This design was run with modified .lib files in place of the original ASAP7 PDK's. Gate delays, capacitances and power were changed (see the excerpt below), so these are not the results of the original ASAP7. The PDK's .lef, .gds and wire RC files are unchanged.

**config.mk**
```make
export PLATFORM = asap7
export DESIGN_NAME = riscv_dmem_arbiter_flat
export DESIGN_NICKNAME = d
export VERILOG_FILES = /design/src/rtl/riscv_dmem_arbiter_if.sv /design/src/rtl/riscv_dmem_arbiter.sv /design/src/flat_wrapper.sv
export SDC_FILE = /design/constraint.sdc
export NUM_CORES = 1
export LEC_CHECK = 0
export BUFFER_PORTS_ARGS = -buffer_cell BUFx4_ASAP7_75t_R
export CAP_MARGIN = 25
export CORE_UTILIZATION = 49
export CORNER = TC
export DETAILED_ROUTE_END_ITERATION = 7
export PLACE_DENSITY = 0.94
export SLEW_MARGIN = 20
export SYNTH_ARGS = -nofsm -noshare
export SYNTH_HDL_FRONTEND = slang
export SYNTH_SLANG_ARGS = --single-unit
export TC_NLDM_LIB_FILES = /design/modified/asap7sc7p5t_AO_RVT_TT_nldm_211120.lib /design/modified/asap7sc7p5t_INVBUF_RVT_TT_nldm_220122.lib /design/modified/asap7sc7p5t_OA_RVT_TT_nldm_211120.lib /design/modified/asap7sc7p5t_SIMPLE_RVT_TT_nldm_211120.lib /design/modified/asap7sc7p5t_SEQ_RVT_TT_nldm_220123.lib
```
**constraint.sdc**
```tcl
# times in ps, capacitances in fF
create_clock -name clk -period 327 [get_ports clk]
set_clock_uncertainty 5 [all_clocks]
set_input_delay 16.35 -clock clk [delete_from_list [all_inputs] [get_ports clk]]
set_output_delay 16.35 -clock clk [all_outputs]
set_load 10 [all_outputs]
```
**src/rtl/riscv_dmem_arbiter_if.sv**
```systemverilog
// Bundles the two requester ports and the bridge port of the data-memory arbiter.
interface riscv_dmem_arbiter_if #(
  parameter int LEN_W = 2
);
  logic             m0_req,    m1_req;
  logic             m0_we,     m1_we;
  logic [LEN_W-1:0] m0_len,    m1_len;
  logic [31:0]      m0_addr,   m1_addr;
  logic [31:0]      m0_wdata,  m1_wdata;
  logic             m0_gnt,    m1_gnt;
  logic             m0_rvalid, m1_rvalid;
  logic [31:0]      m0_rdata,  m1_rdata;
  logic             mem_we;
  logic [LEN_W-1:0] mem_len;
  logic [31:0]      mem_addr;
  logic [31:0]      mem_wdata;
  logic [31:0]      mem_rdata;

  // Arbiter side.
  modport slave (
    input  m0_req, m0_we, m0_len, m0_addr, m0_wdata,
    input  m1_req, m1_we, m1_len, m1_addr, m1_wdata,
    input  mem_rdata,
    output m0_gnt, m1_gnt, m0_rvalid, m1_rvalid, m0_rdata, m1_rdata,
    output mem_we, mem_len, mem_addr, mem_wdata
  );

  // Requester/bridge side.
  modport master (
    output m0_req, m0_we, m0_len, m0_addr, m0_wdata,
    output m1_req, m1_we, m1_len, m1_addr, m1_wdata,
    output mem_rdata,
    input  m0_gnt, m1_gnt, m0_rvalid, m1_rvalid, m0_rdata, m1_rdata,
    input  mem_we, mem_len, mem_addr, mem_wdata
  );
endinterface

```
**src/rtl/riscv_dmem_arbiter.sv**
```systemverilog
// Two-requester arbiter for the data-memory/IO bridge: CPU (m0) has priority,
// m1 is forced through after STARVE_LIMIT consecutive denied cycles.
// Grants are combinational; load data returns registered one cycle later.
module riscv_dmem_arbiter #(
  parameter int STARVE_LIMIT = 4,
  parameter int CW           = 4
) (
  input  logic clk,
  input  logic rst,
  riscv_dmem_arbiter_if.slave bus
);
  localparam int              NUM_REQ = 2;
  localparam logic [CW-1:0]   LIMIT   = CW'(STARVE_LIMIT);

  logic [CW-1:0]              starve_cnt;
  logic                       force1, m0_gnt, m1_gnt;
  logic [NUM_REQ-1:0]         ld;
  logic [NUM_REQ-1:0]         rvalid_q;
  logic [NUM_REQ-1:0][31:0]   rdata_q;

  // Grant decision: m0 wins unless m1 has waited its full starvation budget.
  always_comb begin
    force1 = bus.m1_req && (starve_cnt == LIMIT);
    m1_gnt = bus.m1_req && (!bus.m0_req || force1);
    m0_gnt = bus.m0_req && !m1_gnt;
  end

  assign bus.m0_gnt = m0_gnt;
  assign bus.m1_gnt = m1_gnt;

  // Bridge mux: m1 only when granted, m0 otherwise; writes gated by the grant
  // so an idle cycle never stores.
  assign bus.mem_addr  = m1_gnt ? bus.m1_addr  : bus.m0_addr;
  assign bus.mem_wdata = m1_gnt ? bus.m1_wdata : bus.m0_wdata;
  assign bus.mem_len   = m1_gnt ? bus.m1_len   : bus.m0_len;
  assign bus.mem_we    = (m0_gnt && bus.m0_we) || (m1_gnt && bus.m1_we);

  // Starvation counter: consecutive cycles m1 requested but lost; any gap or win clears it.
  always_ff @(posedge clk or posedge rst) begin
    if (rst)                       starve_cnt <= '0;
    else if (!bus.m1_req || m1_gnt) starve_cnt <= '0;
    else                           starve_cnt <= starve_cnt + CW'(1);
  end

  // Per-requester granted-load strobe.
  assign ld[0] = m0_gnt && !bus.m0_we;
  assign ld[1] = m1_gnt && !bus.m1_we;

  // Read return: capture bridge data on a granted load, pulse rvalid for one cycle.
  always_ff @(posedge clk or posedge rst) begin
    if (rst) begin
      rvalid_q <= '0;
      rdata_q  <= '0;
    end else begin
      for (int k = 0; k < NUM_REQ; k++) begin
        rvalid_q[k] <= ld[k];
        if (ld[k]) rdata_q[k] <= bus.mem_rdata;
      end
    end
  end

  assign bus.m0_rvalid = rvalid_q[0];
  assign bus.m1_rvalid = rvalid_q[1];
  assign bus.m0_rdata  = rdata_q[0];
  assign bus.m1_rdata  = rdata_q[1];
endmodule
```
**src/flat_wrapper.sv**
```systemverilog
// flat-port wrapper written by rule: the top's interface ports become plain ports
module riscv_dmem_arbiter_flat 
#(
  parameter int STARVE_LIMIT = 4,
  parameter int CW           = 4
)
  (clk, rst, bus_m0_req, bus_m0_we, bus_m0_len, bus_m0_addr, bus_m0_wdata, bus_m1_req, bus_m1_we, bus_m1_len, bus_m1_addr, bus_m1_wdata, bus_mem_rdata, bus_m0_gnt, bus_m1_gnt, bus_m0_rvalid, bus_m1_rvalid, bus_m0_rdata, bus_m1_rdata, bus_mem_we, bus_mem_len, bus_mem_addr, bus_mem_wdata);
  riscv_dmem_arbiter_if bus_i ();
  input  logic clk;
  input  logic rst;
  input wire logic [$bits(bus_i.m0_req)-1:0] bus_m0_req;
  input wire logic [$bits(bus_i.m0_we)-1:0] bus_m0_we;
  input wire logic [$bits(bus_i.m0_len)-1:0] bus_m0_len;
  input wire logic [$bits(bus_i.m0_addr)-1:0] bus_m0_addr;
  input wire logic [$bits(bus_i.m0_wdata)-1:0] bus_m0_wdata;
  input wire logic [$bits(bus_i.m1_req)-1:0] bus_m1_req;
  input wire logic [$bits(bus_i.m1_we)-1:0] bus_m1_we;
  input wire logic [$bits(bus_i.m1_len)-1:0] bus_m1_len;
  input wire logic [$bits(bus_i.m1_addr)-1:0] bus_m1_addr;
  input wire logic [$bits(bus_i.m1_wdata)-1:0] bus_m1_wdata;
  input wire logic [$bits(bus_i.mem_rdata)-1:0] bus_mem_rdata;
  output wire logic [$bits(bus_i.m0_gnt)-1:0] bus_m0_gnt;
  output wire logic [$bits(bus_i.m1_gnt)-1:0] bus_m1_gnt;
  output wire logic [$bits(bus_i.m0_rvalid)-1:0] bus_m0_rvalid;
  output wire logic [$bits(bus_i.m1_rvalid)-1:0] bus_m1_rvalid;
  output wire logic [$bits(bus_i.m0_rdata)-1:0] bus_m0_rdata;
  output wire logic [$bits(bus_i.m1_rdata)-1:0] bus_m1_rdata;
  output wire logic [$bits(bus_i.mem_we)-1:0] bus_mem_we;
  output wire logic [$bits(bus_i.mem_len)-1:0] bus_mem_len;
  output wire logic [$bits(bus_i.mem_addr)-1:0] bus_mem_addr;
  output wire logic [$bits(bus_i.mem_wdata)-1:0] bus_mem_wdata;
  assign bus_i.m0_req = bus_m0_req;
  assign bus_i.m0_we = bus_m0_we;
  assign bus_i.m0_len = bus_m0_len;
  assign bus_i.m0_addr = bus_m0_addr;
  assign bus_i.m0_wdata = bus_m0_wdata;
  assign bus_i.m1_req = bus_m1_req;
  assign bus_i.m1_we = bus_m1_we;
  assign bus_i.m1_len = bus_m1_len;
  assign bus_i.m1_addr = bus_m1_addr;
  assign bus_i.m1_wdata = bus_m1_wdata;
  assign bus_i.mem_rdata = bus_mem_rdata;
  assign bus_m0_gnt = bus_i.m0_gnt;
  assign bus_m1_gnt = bus_i.m1_gnt;
  assign bus_m0_rvalid = bus_i.m0_rvalid;
  assign bus_m1_rvalid = bus_i.m1_rvalid;
  assign bus_m0_rdata = bus_i.m0_rdata;
  assign bus_m1_rdata = bus_i.m1_rdata;
  assign bus_mem_we = bus_i.mem_we;
  assign bus_mem_len = bus_i.mem_len;
  assign bus_mem_addr = bus_i.mem_addr;
  assign bus_mem_wdata = bus_i.mem_wdata;
  riscv_dmem_arbiter #(.STARVE_LIMIT(STARVE_LIMIT), .CW(CW)) u_core (.clk(clk), .rst(rst), .bus(bus_i));
endmodule
```
**asap7_excerpts/config.mk**
```make
# Some lines of asap7/config.mk
# A value set with ?= is a default, which the design's own settings replace.
export DONT_USE_CELLS          = *x1p*_ASAP7* *xp*_ASAP7*
export DONT_USE_CELLS          += SDF* ICG*
export MIN_ROUTING_LAYER       ?= M2
export MIN_CLK_ROUTING_LAYER   ?= M4
export MAX_ROUTING_LAYER       ?= M7
```
**asap7_excerpts/tech.lef**
```lef
# Some lines of asap7/lef/asap7_tech_1x_201209.lef
LAYER M1
  TYPE ROUTING ;
  DIRECTION VERTICAL ;
  PITCH 0.036 ;
  WIDTH 0.018 ;
END M1
LAYER M2
  TYPE ROUTING ;
  DIRECTION HORIZONTAL ;
  WIDTH 0.018 ;
  PITCH 0.045 0.036 ;
END M2
LAYER M3
  TYPE ROUTING ;
  DIRECTION VERTICAL ;
  PITCH 0.036 ;
  WIDTH 0.018 ;
END M3
LAYER M4
  TYPE ROUTING ;
  DIRECTION HORIZONTAL ;
  PITCH 0.048 ;
  WIDTH 0.024 ;
END M4
LAYER M5
  TYPE ROUTING ;
  DIRECTION VERTICAL ;
  PITCH 0.048 ;
  WIDTH 0.024 ;
END M5
LAYER M6
  TYPE ROUTING ;
  DIRECTION HORIZONTAL ;
  PITCH 0.064 ;
  WIDTH 0.032 ;
END M6
LAYER M7
  TYPE ROUTING ;
  DIRECTION VERTICAL ;
  PITCH 0.064 ;
  WIDTH 0.032 ;
  TYPE ROUTING ;
  DIRECTION VERTICAL ;
END M7
# Some lines of asap7/lef/asap7sc7p5t_28_R_1x_220121a.lef
SITE asap7sc7p5t
  CLASS CORE ;
  SIZE 0.054 BY 0.270 ;
END asap7sc7p5t
```
**asap7_excerpts/setRC.tcl**
```tcl
# Some lines of asap7/setRC.tcl
# kohm/um and fF/um, for estimates until the routed wires are extracted.
set_layer_rc -layer M2 -resistance 4.62311E-02 -capacitance 1.84542E-01
set_layer_rc -layer M3 -resistance 3.63251E-02 -capacitance 1.53955E-01
set_layer_rc -layer M4 -resistance 2.03083E-02 -capacitance 1.89434E-01
set_layer_rc -layer M5 -resistance 1.93005E-02 -capacitance 1.71593E-01
set_layer_rc -layer M6 -resistance 1.18619E-02 -capacitance 1.76146E-01
set_layer_rc -layer M7 -resistance 1.25311E-02 -capacitance 1.47030E-01
set_wire_rc -signal -resistance 3.23151E-02 -capacitance 1.73323E-01
set_wire_rc -clock -resistance 5.13971E-02 -capacitance 1.44549E-01
```
**asap7_excerpts/modified/cells.lib**
```liberty
/* Modified .lib (not the original ASAP7 values) */
/* An excerpt, not the whole library; the values are the modified ones that the flow read. Cells:
   for some kinds of gate, the type with the most instances after synthesis of the first run. Some
   cells of the worst setup path after synthesis of the first run are included. Delay tables are
   given for some arcs of that path, cut to the rows and columns near its slews and loads. Of an
   arc's conditions, only those that set its delay on the path are kept. Further tables are
   examples, with their first few index points only. Units and nominal conditions, the same in each
   file, are given once. Everything else is left out. */
/* /design/modified/asap7sc7p5t_AO_RVT_TT_nldm_211120.lib (modified) */
library (asap7sc7p5t_AO_RVT_TT_nldm_211120) {
  delay_model : table_lookup;
  capacitive_load_unit (1,ff);
  leakage_power_unit : "1pW";
  time_unit : "1ps";
  voltage_unit : "1V";
  input_threshold_pct_fall : 50;
  input_threshold_pct_rise : 50;
  nom_voltage : 0.7;
  output_threshold_pct_fall : 50;
  output_threshold_pct_rise : 50;
  slew_lower_threshold_pct_fall : 10;
  slew_lower_threshold_pct_rise : 10;
  slew_upper_threshold_pct_fall : 90;
  slew_upper_threshold_pct_rise : 90;
  lu_table_template (delay_template_7x7_x1) {
    variable_1 : input_net_transition;
    variable_2 : total_output_net_capacitance;
  }
  power_lut_template (power_template_7x7_x1) {
    variable_1 : input_transition_time;
    variable_2 : total_output_net_capacitance;
  }
  cell (AO32x1_ASAP7_75t_R) {
    area : 0.11664;
    leakage_power () {
      value : 67.8004;
    }
    pin (Y) {
      direction : output;
      function : "(A1 * A2 * A3) + (B1 * B2)";
      timing () {
        related_pin : "A2";
        timing_sense : positive_unate;
        timing_type : combinational;
        when : "(A1 * A3 * B1 * !B2)";
        cell_fall (delay_template_7x7_x1) {
          index_1 ("10, 20");
          index_2 ("0.72, 1.44");
          values ( \
            "27.2165, 30.3855", \
            "29.6177, 32.7996" \
          );
        }
      }
      timing () {
        related_pin : "B1";
        timing_sense : positive_unate;
        timing_type : combinational;
        when : "(A1 * A2 * !A3 * B2)";
        cell_fall (delay_template_7x7_x1) {
          index_1 ("20, 40");
          index_2 ("5.76, 11.52");
          values ( \
            "48.0877, 65.7849", \
            "54.0672, 71.7717" \
          );
        }
      }
      internal_power () {
        related_pin : "B2";
        when : "(!A1 * !A2 * !A3 * B1)";
        rise_power (power_template_7x7_x1) {
          index_1 ("5, 10");
          index_2 ("0.72, 1.44, 2.88");
          values ( \
            "0.18081, 0.187368, 0.194124", \
            "0.176368, 0.18285, 0.189777" \
          );
        }
      }
    }
    pin (A1) {
      direction : input;
      capacitance : 0.622975;
    }
    pin (A2) {
      direction : input;
      capacitance : 0.516921;
    }
    pin (A3) {
      direction : input;
      capacitance : 0.577005;
    }
    pin (B1) {
      direction : input;
      capacitance : 0.549383;
    }
    pin (B2) {
      direction : input;
      capacitance : 0.497405;
    }
  }
}
/* /design/modified/asap7sc7p5t_INVBUF_RVT_TT_nldm_220122.lib (modified) */
library (asap7sc7p5t_INVBUF_RVT_TT_nldm_211120) {
  lu_table_template (delay_template_7x7_x1) {
    variable_1 : input_net_transition;
    variable_2 : total_output_net_capacitance;
  }
  cell (BUFx2_ASAP7_75t_R) {
    area : 0.0729;
    leakage_power () {
      value : 62.756;
    }
    pin (Y) {
      direction : output;
      function : "A";
      timing () {
        related_pin : "A";
        timing_sense : positive_unate;
        timing_type : combinational;
        cell_fall (delay_template_7x7_x1) {
          index_1 ("5, 10, 20");
          index_2 ("5.76, 11.52, 23.04");
          values ( \
            "23.8346, 32.4482, 49.2114", \
            "25.3544, 33.9685, 50.7623", \
            "28.4938, 37.1986, 53.9842" \
          );
        }
      }
    }
    pin (A) {
      direction : input;
      capacitance : 0.486194;
    }
  }
  cell (INVx1_ASAP7_75t_R) {
    area : 0.04374;
    leakage_power () {
      value : 21.9983;
    }
    pin (Y) {
      direction : output;
      function : "!A";
      timing () {
        related_pin : "A";
        timing_sense : negative_unate;
        timing_type : combinational;
        cell_rise (delay_template_7x7_x1) {
          index_1 ("5, 10, 20");
          index_2 ("0.72, 1.44, 2.88");
          values ( \
            "8.49579, 12.1047, 19.1579", \
            "10.7002, 14.2876, 21.2949", \
            "14.2596, 18.7804, 26.0325" \
          );
        }
      }
    }
    pin (A) {
      direction : input;
      capacitance : 0.750113;
    }
  }
}
/* /design/modified/asap7sc7p5t_OA_RVT_TT_nldm_211120.lib (modified) */
library (asap7sc7p5t_OA_RVT_TT_nldm_211120) {
  lu_table_template (delay_template_7x7_x1) {
    variable_1 : input_net_transition;
    variable_2 : total_output_net_capacitance;
  }
  cell (OA21x2_ASAP7_75t_R) {
    area : 0.10206;
    leakage_power () {
      value : 161.818;
    }
    pin (Y) {
      direction : output;
      function : "(A1 * B) + (A2 * B)";
      timing () {
        related_pin : "A1";
        timing_sense : positive_unate;
        timing_type : combinational;
        cell_rise (delay_template_7x7_x1) {
          index_1 ("5, 10");
          index_2 ("1.44, 2.88");
          values ( \
            "22.0866, 25.9483", \
            "23.6792, 27.5382" \
          );
        }
      }
    }
    pin (A1) {
      direction : input;
      capacitance : 0.599059;
    }
    pin (A2) {
      direction : input;
      capacitance : 0.631682;
    }
    pin (B) {
      direction : input;
      capacitance : 0.618466;
    }
  }
}
/* /design/modified/asap7sc7p5t_SIMPLE_RVT_TT_nldm_211120.lib (modified) */
library (asap7sc7p5t_SIMPLE_RVT_TT_nldm_211120) {
  lu_table_template (delay_template_7x7_x1) {
    variable_1 : input_net_transition;
    variable_2 : total_output_net_capacitance;
  }
  power_lut_template (power_template_7x7_x1) {
    variable_1 : input_transition_time;
    variable_2 : total_output_net_capacitance;
  }
  cell (AND2x2_ASAP7_75t_R) {
    area : 0.08748;
    leakage_power () {
      value : 130.314;
    }
    pin (Y) {
      direction : output;
      function : "(A * B)";
      internal_power () {
        related_pin : "B";
        rise_power (power_template_7x7_x1) {
          index_1 ("5, 10");
          index_2 ("1.44, 2.88");
          values ( \
            "0.238132, 0.248913", \
            "0.233532, 0.244195" \
          );
        }
      }
    }
    pin (A) {
      direction : input;
      capacitance : 0.546158;
    }
    pin (B) {
      direction : input;
      capacitance : 0.594744;
    }
  }
  cell (AND2x4_ASAP7_75t_R) {
    area : 0.1458;
    pin (Y) {
      direction : output;
      function : "(A * B)";
      timing () {
        related_pin : "A";
        timing_sense : positive_unate;
        timing_type : combinational;
        cell_fall (delay_template_7x7_x1) {
          index_1 ("20, 40, 80");
          index_2 ("2.88, 5.76");
          values ( \
            "28.2143, 31.7546", \
            "35.848, 39.3856", \
            "46.6954, 50.61" \
          );
        }
      }
    }
    pin (A) {
      direction : input;
      capacitance : 1.15579;
    }
    pin (B) {
      direction : input;
      capacitance : 1.11465;
    }
  }
  cell (NAND2x1_ASAP7_75t_R) {
    area : 0.08748;
    leakage_power () {
      value : 58.3907;
    }
    pin (Y) {
      direction : output;
      function : "(!A) + (!B)";
      timing () {
        related_pin : "A";
        timing_sense : negative_unate;
        timing_type : combinational;
        cell_rise (delay_template_7x7_x1) {
          index_1 ("5, 10");
          index_2 ("0.72, 1.44, 2.88");
          values ( \
            "12.8676, 16.5432, 23.7123", \
            "14.9947, 18.791, 25.9361" \
          );
        }
      }
    }
    pin (A) {
      direction : input;
      capacitance : 1.01989;
    }
    pin (B) {
      direction : input;
      capacitance : 1.02004;
    }
  }
  cell (OR3x1_ASAP7_75t_R) {
    area : 0.08748;
    leakage_power () {
      value : 46.4297;
    }
    pin (Y) {
      direction : output;
      function : "(A) + (B) + (C)";
      timing () {
        related_pin : "A";
        timing_sense : positive_unate;
        timing_type : combinational;
        cell_rise (delay_template_7x7_x1) {
          index_1 ("5, 10");
          index_2 ("0.72, 1.44");
          values ( \
            "15.5665, 19.147", \
            "17.5271, 21.1008" \
          );
        }
      }
    }
    pin (A) {
      direction : input;
      capacitance : 0.65066;
    }
    pin (B) {
      direction : input;
      capacitance : 0.608368;
    }
    pin (C) {
      direction : input;
      capacitance : 0.608683;
    }
  }
  cell (TIEHIx1_ASAP7_75t_R) {
    area : 0.04374;
    leakage_power () {
      value : 0.754076;
    }
    pin (H) {
      direction : output;
      function : "1";
    }
  }
  cell (XOR2x2_ASAP7_75t_R) {
    area : 0.16038;
    leakage_power () {
      value : 157.935;
    }
    pin (Y) {
      direction : output;
      function : "(A * !B) + (!A * B)";
      timing () {
        related_pin : "A";
        timing_sense : positive_unate;
        timing_type : combinational;
        when : "!B";
        cell_rise (delay_template_7x7_x1) {
          index_1 ("5, 10, 20");
          index_2 ("1.44, 2.88");
          values ( \
            "29.5646, 34.5786", \
            "31.1128, 36.1234", \
            "33.9835, 38.9708" \
          );
        }
      }
    }
    pin (A) {
      direction : input;
      capacitance : 0.90242;
    }
    pin (B) {
      direction : input;
      capacitance : 0.95259;
    }
  }
}
/* /design/modified/asap7sc7p5t_SEQ_RVT_TT_nldm_220123.lib (modified) */
library (asap7sc7p5t_SEQ_RVT_TT_nldm_220123) {
  lu_table_template (delay_template_7x7) {
    variable_1 : input_net_transition;
    variable_2 : total_output_net_capacitance;
  }
  power_lut_template (passive_power_template_7x1) {
    variable_1 : input_transition_time;
  }
  cell (DFFASRHQNx1_ASAP7_75t_R) {
    area : 0.37908;
    leakage_power () {
      value : 199.103;
    }
    pin (QN) {
      direction : output;
      function : "IQN";
      timing () {
        related_pin : "CLK";
        timing_sense : non_unate;
        timing_type : rising_edge;
        cell_fall (delay_template_7x7) {
          index_1 ("5, 10, 20");
          index_2 ("1.44, 2.88, 5.76");
          values ( \
            "49.9944, 57.8058, 69.355", \
            "51.4778, 59.293, 70.8421", \
            "54.3665, 62.1833, 73.7344" \
          );
        }
      }
    }
    pin (CLK) {
      direction : input;
      capacitance : 0.560108;
      internal_power () {
        when : "(!D * !RESETN * !SETN * !QN)";
        rise_power (passive_power_template_7x1) {
          index_1 ("5, 10, 20");
          values ( \
            "0.299056, 0.295801, 0.290335" \
          );
        }
      }
    }
    pin (D) {
      direction : input;
      capacitance : 0.679632;
    }
    pin (RESETN) {
      direction : input;
      capacitance : 0.895146;
    }
    pin (SETN) {
      direction : input;
      capacitance : 1.30613;
    }
    ff (IQN,IQNN) {
      clear : "!SETN";
      clocked_on : "CLK";
      next_state : "!D";
      preset : "!RESETN";
    }
  }
}
```
Results with the modified .lib:
Word level (Yosys, flattened, before mapping)

Cells that the tools add are included.

Input bits: 170
Register bits after elaboration: 70
Word-level logic and storage cells: 25

Multiplexer cells: 4
Add/subtract/negate cells: 1
Reduce and logical (&&, ||, !) cells: 15
Eq/ne operators: 1

Operators by type and width:

| kind                  | number |
|---|---|
| $mux W32              | 2 |
| $logic_and A1 B1 Y1   | 7 |
| $logic_not A1 Y1      | 5 |
| $add A4 B1 Y4 const B | 1 |
| $eq A4 B3 Y1 const B  | 1 |
| $mux W4               | 1 |
| $logic_or A1 B1 Y1    | 3 |
| $mux W2               | 1 |

Longest topological paths before layout

Gate-level depths: netlist of the first run.

Depth after elaboration: 8
Depth in mapped cells: 6

Least setup slack after synthesis of the first run

Ideal clock, no wire load.

Path kind: reg2out
Start: register u_core.starve_cnt[3]
End: output port bus_mem_we
Cell stages (with the launch flop): 5
Setup slack: 80.3 ps
Required time: 305.6 ps
Arrival: 225.3 ps
Cells stage by stage: DFFASRHQNx1 > AND2x4 > AO32x1 > BUFx2 > AO32x1

Word-level cells in the longest chain between the ends: 8

RTL lines:

| what                    | line                     | RTL |
|---|---|---|
| from (decl)             | riscv_dmem_arbiter.sv:15 | `logic [CW-1:0] starve_cnt;` |
| from (signal assigned)  | riscv_dmem_arbiter.sv:42 | `else starve_cnt <= starve_cnt + CW'(1);` |
| $eq A4 B3 Y1 (*)        | riscv_dmem_arbiter.sv:23 | `force1 = bus.m1_req && (starve_cnt == LIMIT);` |
| $logic_and A1 B1 Y1 (*) | riscv_dmem_arbiter.sv:23 |  |
| $logic_or A1 B1 Y1 (*)  | riscv_dmem_arbiter.sv:24 | `m1_gnt = bus.m1_req && (!bus.m0_req \|\| force1);` |
| $logic_and A1 B1 Y1 (*) | riscv_dmem_arbiter.sv:24 |  |
| named net bus_m1_gnt    | flat_wrapper.sv:23       | `output wire logic [$bits(bus_i.m1_gnt)-1:0] bus_m1_gnt;` |
| $logic_not A1 Y1        | riscv_dmem_arbiter.sv:25 | `m0_gnt = bus.m0_req && !m1_gnt;` |
| $logic_and A1 B1 Y1     | riscv_dmem_arbiter.sv:25 |  |
| $logic_and A1 B1 Y1     | riscv_dmem_arbiter.sv:36 | `assign bus.mem_we = (m0_gnt && bus.m0_we) \|\| (m1_gnt && bus.m1_we);` |
| $logic_or A1 B1 Y1 (*)  | riscv_dmem_arbiter.sv:36 |  |
| to (decl)               | flat_wrapper.sv:28       | `output wire logic [$bits(bus_i.mem_we)-1:0] bus_mem_we;` |

Mark *: on every way through the listed nets, which the timed path passes. The rest lies on a longest branch.

Worst setup path in the final report of the first run

Start: register u_core.starve_cnt[3]
End: output port bus_mem_len[0]

Word-level cells in the longest chain between the ends: 5

RTL lines:

| what                | line                     | RTL |
|---|---|---|
| $eq A4 B3 Y1        | riscv_dmem_arbiter.sv:23 |  |
| $logic_and A1 B1 Y1 | riscv_dmem_arbiter.sv:23 |  |
| $logic_or A1 B1 Y1  | riscv_dmem_arbiter.sv:24 |  |
| $logic_and A1 B1 Y1 | riscv_dmem_arbiter.sv:24 |  |
| $mux W2             | riscv_dmem_arbiter.sv:35 | `assign bus.mem_len = m1_gnt ? bus.m1_len : bus.m0_len;` |
| to (decl)           | flat_wrapper.sv:29       | `output wire logic [$bits(bus_i.mem_len)-1:0] bus_mem_len;` |

Every way passes these cells.

The excerpt's cells in the synthesized netlist of the first run

Instances and area:

| cell type                     | number | area (um^2) |
|---|---|---|
| INVx1                         | 102    | 4.461 |
| DFFASRHQNx1                   | 70     | 26.536 |
| AND2x2                        | 69     | 6.036 |
| AO32x1                        | 68     | 7.932 |
| BUFx2                         | 64     | 4.666 |
| OA21x2                        | 33     | 3.368 |
| NAND2x1                       | 3      | 0.262 |
| XOR2x2                        | 2      | 0.321 |
| OR3x1                         | 2      | 0.175 |
| AND2x4                        | 1      | 0.146 |
| TIEHIx1                       | 1      | 0.044 |
| types not in the excerpt (14) | 227    | 30.151 |
| all cells                     | 642    | 84.097 |

Cell delays on the worst setup path before layout of the first run

Ideal clock, no wire load.

Path kind: reg2out
Launch clock arrival: 0.0 ps

Arcs:

| cell type   | timing arc | edge in and out | input transition (ps) | fanout | load (fF) | arc delay (ps) | output arrival (ps) |
|---|---|---|---|---|---|---|---|
| DFFASRHQNx1 | CLK to QN  | rise to fall    | 0.0                   | 3      | 3.94      | 60.6           | 60.6 |
| AND2x4      | A to Y     | fall to fall    | 38.6                  | 8      | 4.90      | 37.8           | 98.3 |
| AO32x1      | A2 to Y    | fall to fall    | 15.7                  | 1      | 0.49      | 27.6           | 125.9 |
| BUFx2       | A to Y     | fall to fall    | 9.7                   | 3      | 11.14     | 33.3           | 159.2 |
| AO32x1      | B1 to Y    | fall to fall    | 36.7                  | 1      | 10.00     | 66.1           | 225.3 |

Arrival: 225.3 ps
Required time: 305.6 ps
Setup slack: 80.3 ps

Results with the modified .lib:
==> results of run 1 <==
==> through the flow <==
step / utilization / TNS (ps) / std cells / area (um2)
2_1_floorplan: - / 0 / 711 / 87.1
3_3_place_gp: 0.690 / 0 / 1050 / 117
3_5_place_dp: 0.690 / 0 / 1050 / 117
4_1_cts: 0.703 / 0 / 1072 / 119
5_1_grt: 0.706 / -53.1 / 1077 / 120
6_report: 0.706 / -77.2 / 1077 / 120
==> per-layer routing <==
layer | global-route usage | wire [um]
M2 | 0.273 | 748
M7 | 0 | 0
M4 | 0.0733 | 419
M5 | 0.0516 | 182
M3 | 0.267 | 1250
M6 | 0 | 0
==> power groups by stage <==
| stage | logic (mW) | registers, mW | clock network, mW |
|---|---|---|---|
| final | 0.667 | 0.320 | 0.203 |
| after CTS | 0.666 | 0.320 | 0.202 |
| after global placement | 0.659 | 0.326 | 0 |
| after detailed placement | 0.663 | 0.327 | 0 |
| after floorplan | 0.457 | 0.323 | 0 |
| after global routing | 0.682 | 0.322 | 0.210 |
==> registers in the layout, indices dropped and copies added (netlist names) <==
name / cells
u_core.bus.m0_rdata: 32
u_core.rvalid_q: 2
u_core.starve_cnt: 4
u_core.bus.m1_rdata: 32
==> cells by family (layout without fill, tap and decap cells) <==
group,count (synthesis),in the layout
compound gates,199,199
buf+inv,192,462
simple gates,178,178
flops,70,70
xor+xnor,2,2
other cells,1,70
==> Yosys cell counts <==
cell,count
INVx1,102
DFFASRHQNx1,70
AND2x2,69
AND3x1,68
AO32x1,68
BUFx2,64
AND5x1,33
OA21x2,33
AOI211x1,32
AOI22x1,32
OA31x2,32
BUFx3,18
BUFx4f,3
BUFx6f,3
NAND2x1,3
OR3x1,2
XOR2x2,2
AND2x4,1
AO31x2,1
INVx2,1
INVx3,1
NAND2x2,1
OAI21x1,1
OR4x1,1
TIEHIx1,1
==> worst min-delay path: cells and delay by family <==
kind                   cells  cell delay, ps
buffers and inverters      3              90
==> worst max-delay path by stage <==
stage,slack [ps],to
after floorplan,24,u_core.bus.m0_rdata[0]
after global placement,55,bus_m0_gnt
after detailed placement,51,bus_m0_gnt
after CTS,2,bus_mem_addr[30]
after global routing,-3,bus_mem_addr[31]
final,-4,bus_mem_len[0]
==> area by class of cell <==
| type | instances | area [um2] |
|---|---|---|
| clock buffers | 12 | 1.30 |
| clock inverters | 4 | 0.262 |
| fillers | 805 | 49.8 |
| inverters | 104 | 4.64 |
| multi-input cells | 379 | 45.9 |
| flip-flops and latches | 70 | 26.5 |
| well taps | 96 | 2.80 |
| tie cells | 70 | 3.06 |
| repair buffers | 342 | 35.1 |
==> what timing repair did <==
item / 4_1_cts / 5_1_grt
setup endpoints to repair: 50 / 57
hold buffers: 1 / 0
gates resized for setup: 1 / 5
pin swaps: 0 / 8
cloned: 0 / 0
setup buffers: 5 / 5
endpoints found under the hold margin: 20 / 0
==> reports/results.tsv, run 1 <==
metric	value	unit
ios	305	
die_x	15.1	um
portBuffers	304	
drt_iter0_drc	292	
yosysTopAreaCell	DFFASRHQNx1	
place.gp.congestion	0.628	
cp-start-kind	register	
setup_viol	25	
die_h	15.1	um
synth.distinct_cells	25	
fin_nets	1146	
power.share.clock	0.171	
path_class	register to primary output	
dpl.hpwl	1.90	mm
crit_buf_inv	2	
hold_viol_final	0	
die-area	228	um2
row_count	48	
r2r-start	u_core.starve_cnt[1]	
num_vias	8215	
synth_top_area_frac	0.316	
power_frac_seq	0.269	
cpMaxStageDelayCell	DFFASRHQNx1	
tightest_slew	207	ps
gr-total-overflow	0	
wirelength	2.60	mm
ys_seq_area_frac	0.316	
pre_cts_ws	50.7	ps
worstReg2RegEnd	u_core.starve_cnt[3]	
cts.sinks	70	
vdd_drop_max	3.19	mV
wl_per_cell	2.41	um
min_period_over_period	1.01	
synth_comb_area_leader	compound AO/OA/AOI/OAI gates	
crit_cells	5	
ys_ff_latch	70	
syn_area	84.1	um2
maxSlewViolCount	0	
end_kind	primary output	
min-delay-path-class	primary input to asynchronous set/reset pin	
rr_worst_depth	6	
postSynthAreaPerCell	0.131	um2
internal_power	0.711	mW
drive_above_1_share	0.511	
synth_area_leaders	DFFASRHQNx1 (32%), AO32x1 (9.4%), OA31x2 (8.3%)	
yosys.area_share.adder	0	
layout_common_cells	BUFx4 (313), INVx1 (100), DFFASRHQNx1 (70), TIEHIx1 (70), AND2x2 (69)	
rsz0062_at_grt	true	
hold_ws	9.35	ps
clock_latency	55	ps
drt-vias-per-instance	7.63	
cts_tree	done	
dr.pass1.iters	4	
yosys.area_share.xor_xnor	0.00381	
power	1.19	mW
grt_max_degree	88	
root_buffer	BUFx4	
drtAntennaViolNets	0	
cp_max_fo	52	
setup_slack	-4.49	ps
regToRegSetupSlack	67	ps
start_util	0.497	
leakage	56.5	nW
cp_cell_sequence	NAND2x2 -> OR3x1 -> BUFx8 -> AO32x1 -> BUFx4	
synth_compound_area_frac	0.344	
synth-simple-area-share	0.198	
synthToLayoutAreaGrowth	42.2	%
final_common_cell	BUFx4	
fmaxAchievable	3020	MHz
p_switching	0.480	mW
combPwrFrac	0.560	
crit_family	buffers and inverters	
cellPowerDensity	9960	mW/mm2
max_stage_delay	66	ps
clk_path_buf_depth	2	
period_needed	331	ps
p_sw_frac	0.403	
syn-instance-count	642	
diodes	0	
clk_pin_slew	25	ps
relSlewSlack	0.355	
grt_pass1_vias	7867	
core-area	169	um2
drv_cap	0	
synth_warnings	1	
cts_buffers	9	
violations	setup timing	
outcome	complete, but fails checks	
crit_arrival	310	ps
track_usage	0.135	
grt_pass1_wl	3.99	mm
cp.required	306	ps
htree_levels	3	
crit_start	u_core.starve_cnt[3]	
drc	0	
Note: power is estimated with default switching activity, not from simulation.
==> run 2, diff against run 1 <==
==> constraint.sdc (replaced) <==
# times in ps, capacitances in fF
create_clock -name clk -period 327 [get_ports clk]
set_clock_uncertainty 5 [all_clocks]
set_input_delay 32.7 -clock clk [delete_from_list [all_inputs] [get_ports clk]]
set_output_delay 32.7 -clock clk [all_outputs]
set_load 10 [all_outputs]
Results with the modified .lib:
==> reports/results.tsv, run 2 (same netlist as run 1, synthesis figures left out) <==
metric	value	unit
outcome	finished clean	
start_util	0.497	
track_usage	0.137	
cts_tree	done	
cp.required	289	ps
power	1.34	mW
drt_iter0_drc	185	
min-delay-path-class	primary input to asynchronous set/reset pin	
rsz0062_at_grt	true	
place.gp.congestion	0.604	
pre_cts_ws	36.4	ps
die_x	15.1	um
gr-total-overflow	0	
crit_buf_inv	4	
core-area	169	um2
portBuffers	304	
vdd_drop_max	4.03	mV
layout_common_cells	BUFx4 (246), INVx1 (100), DFFASRHQNx1 (70), TIEHIx1 (70), AND2x2 (69)	
critPathMostFrequentCell	BUFx3	
dr.pass1.iters	4	
drive_above_1_share	0.516	
post-route-util	0.739	
dpl.hpwl	1.88	mm
placed_cells	1048	
cts.sinks	70	
cp-start-kind	register	
row_count	48	
htree_levels	3	
tightest_slew	160	ps
cpMaxStageDelayCell	DFFASRHQNx1	
end_kind	primary output	
wl_per_cell	2.48	um
grt_max_degree	80	
cts_buffers	9	
ios	305	
path_class	register to primary output	
fillerInstances	752	
clk_pin_slew	22	ps
drv_cap	0	
final_common_cell	BUFx4	
regArea	26.5	um2
max_stage_delay	53	ps
wirelength	2.69	mm
drt-vias-per-instance	7.55	
leakage	62.0	nW
crit_arrival	288	ps
crit_family	buffers and inverters	
die_h	15.1	um
num_vias	8204	
synthToLayoutAreaGrowth	48.9	%
maxSlewViolCount	0	
relSlewSlack	0.500	
cp_cell_sequence	BUFx3 -> NAND2x2 -> OR3x2 -> BUFx3 -> BUFx12f -> AO32x1 -> BUFx6f	
min_period_over_period	0.996	
final_cells	1086	
fmaxAchievable	3070	MHz
root_buffer	BUFx4	
fin_nets	1155	
clk_path_buf_depth	2	
hold_ws	3.54	ps
setup_slack	1.24	ps
final_cell_area	125	um2
hold_viol_final	0	
multi_input_area	45.9	um2
die-area	228	um2
cp_max_fo	11	
clock_latency	55	ps
placed_area	117	um2
fin_tns_setup	0	ps
grt_pass1_vias	7760	
cellPowerDensity	10700	mW/mm2
period_needed	326	ps
grt_pass1_wl	3.97	mm
diodes	0	
setup_viol	0	
drtAntennaViolNets	0	
drc	0	
## run 2: cell types whose count changed in the layout (fill, tap and decap cells not counted), sizes merged
| cell | change |
|---|---|
| BUF | +13 |
| INV | -4 |
## run 2: worst paths after layout
| kind | startpoint | to | slack (ps) | cells after the start |
|---|---|---|---|---|
| max in group asynchronous | rst | u_core.bus.m1_rdata[19] | 216 | 3 |
| hold reg to reg | u_core.bus.m1_rdata[19] | u_core.bus.m1_rdata[19] | 65 | 2 |
| setup / recovery | u_core.starve_cnt[1] | bus_mem_we | 1 | 7 |
| hold / removal | rst | u_core.bus.m1_rdata[1] | 4 | 2 |
| min in group clk | bus_m0_req | u_core.bus.m0_rdata[9] | 30 | 4 |
| setup reg to reg | u_core.starve_cnt[1] | u_core.bus.m1_rdata[19] | 51 | 7 |
## run 2: power breakdown
part | internal, mW | total, mW | switching (mW)
Clock | 0.231 | 0.335 | 0.104
Sequential | 0.293 | 0.321 | 0.0278
Combinational | 0.336 | 0.690 | 0.353
## run 2: layout make-up
type / count / share of cell area
clock buffer: 16 / 0.0225
tap: 96 / 0.0224
inverter: 104 / 0.0370
tie: 70 / 0.0245
timing repair buffer: 351 / 0.315
sequential: 70 / 0.212
multi-input combinational: 379 / 0.367
## run 2: worst register-to-register path, stage by stage, from the launching register on
cell and delay, ps:
DFFASRHQNx1 53, BUFx3 20, NAND2x2 11, BUFx3 16, BUFx3 15, OR4x1 48
BUFx3 43, AOI22x1 47
## run 2: what timing repair did
action | 4_1_cts | 5_1_grt
resized for setup | 96 | 56
endpoints found under the setup margin | 68 | 67
gates cloned | 3 | 3
hold endpoints to repair | 0 | 0
hold buffers | 0 | 0
setup buffers | 14 | 3
pin swaps | 17 | 22
## run 2: routing by layer
metal / wire (um) / GRT usage
M2: 760 / 0.273
M3: 1300 / 0.267
M4: 465 / 0.0792
M5: 168 / 0.0537
M6: 0 / 0
M7: 0 / 0
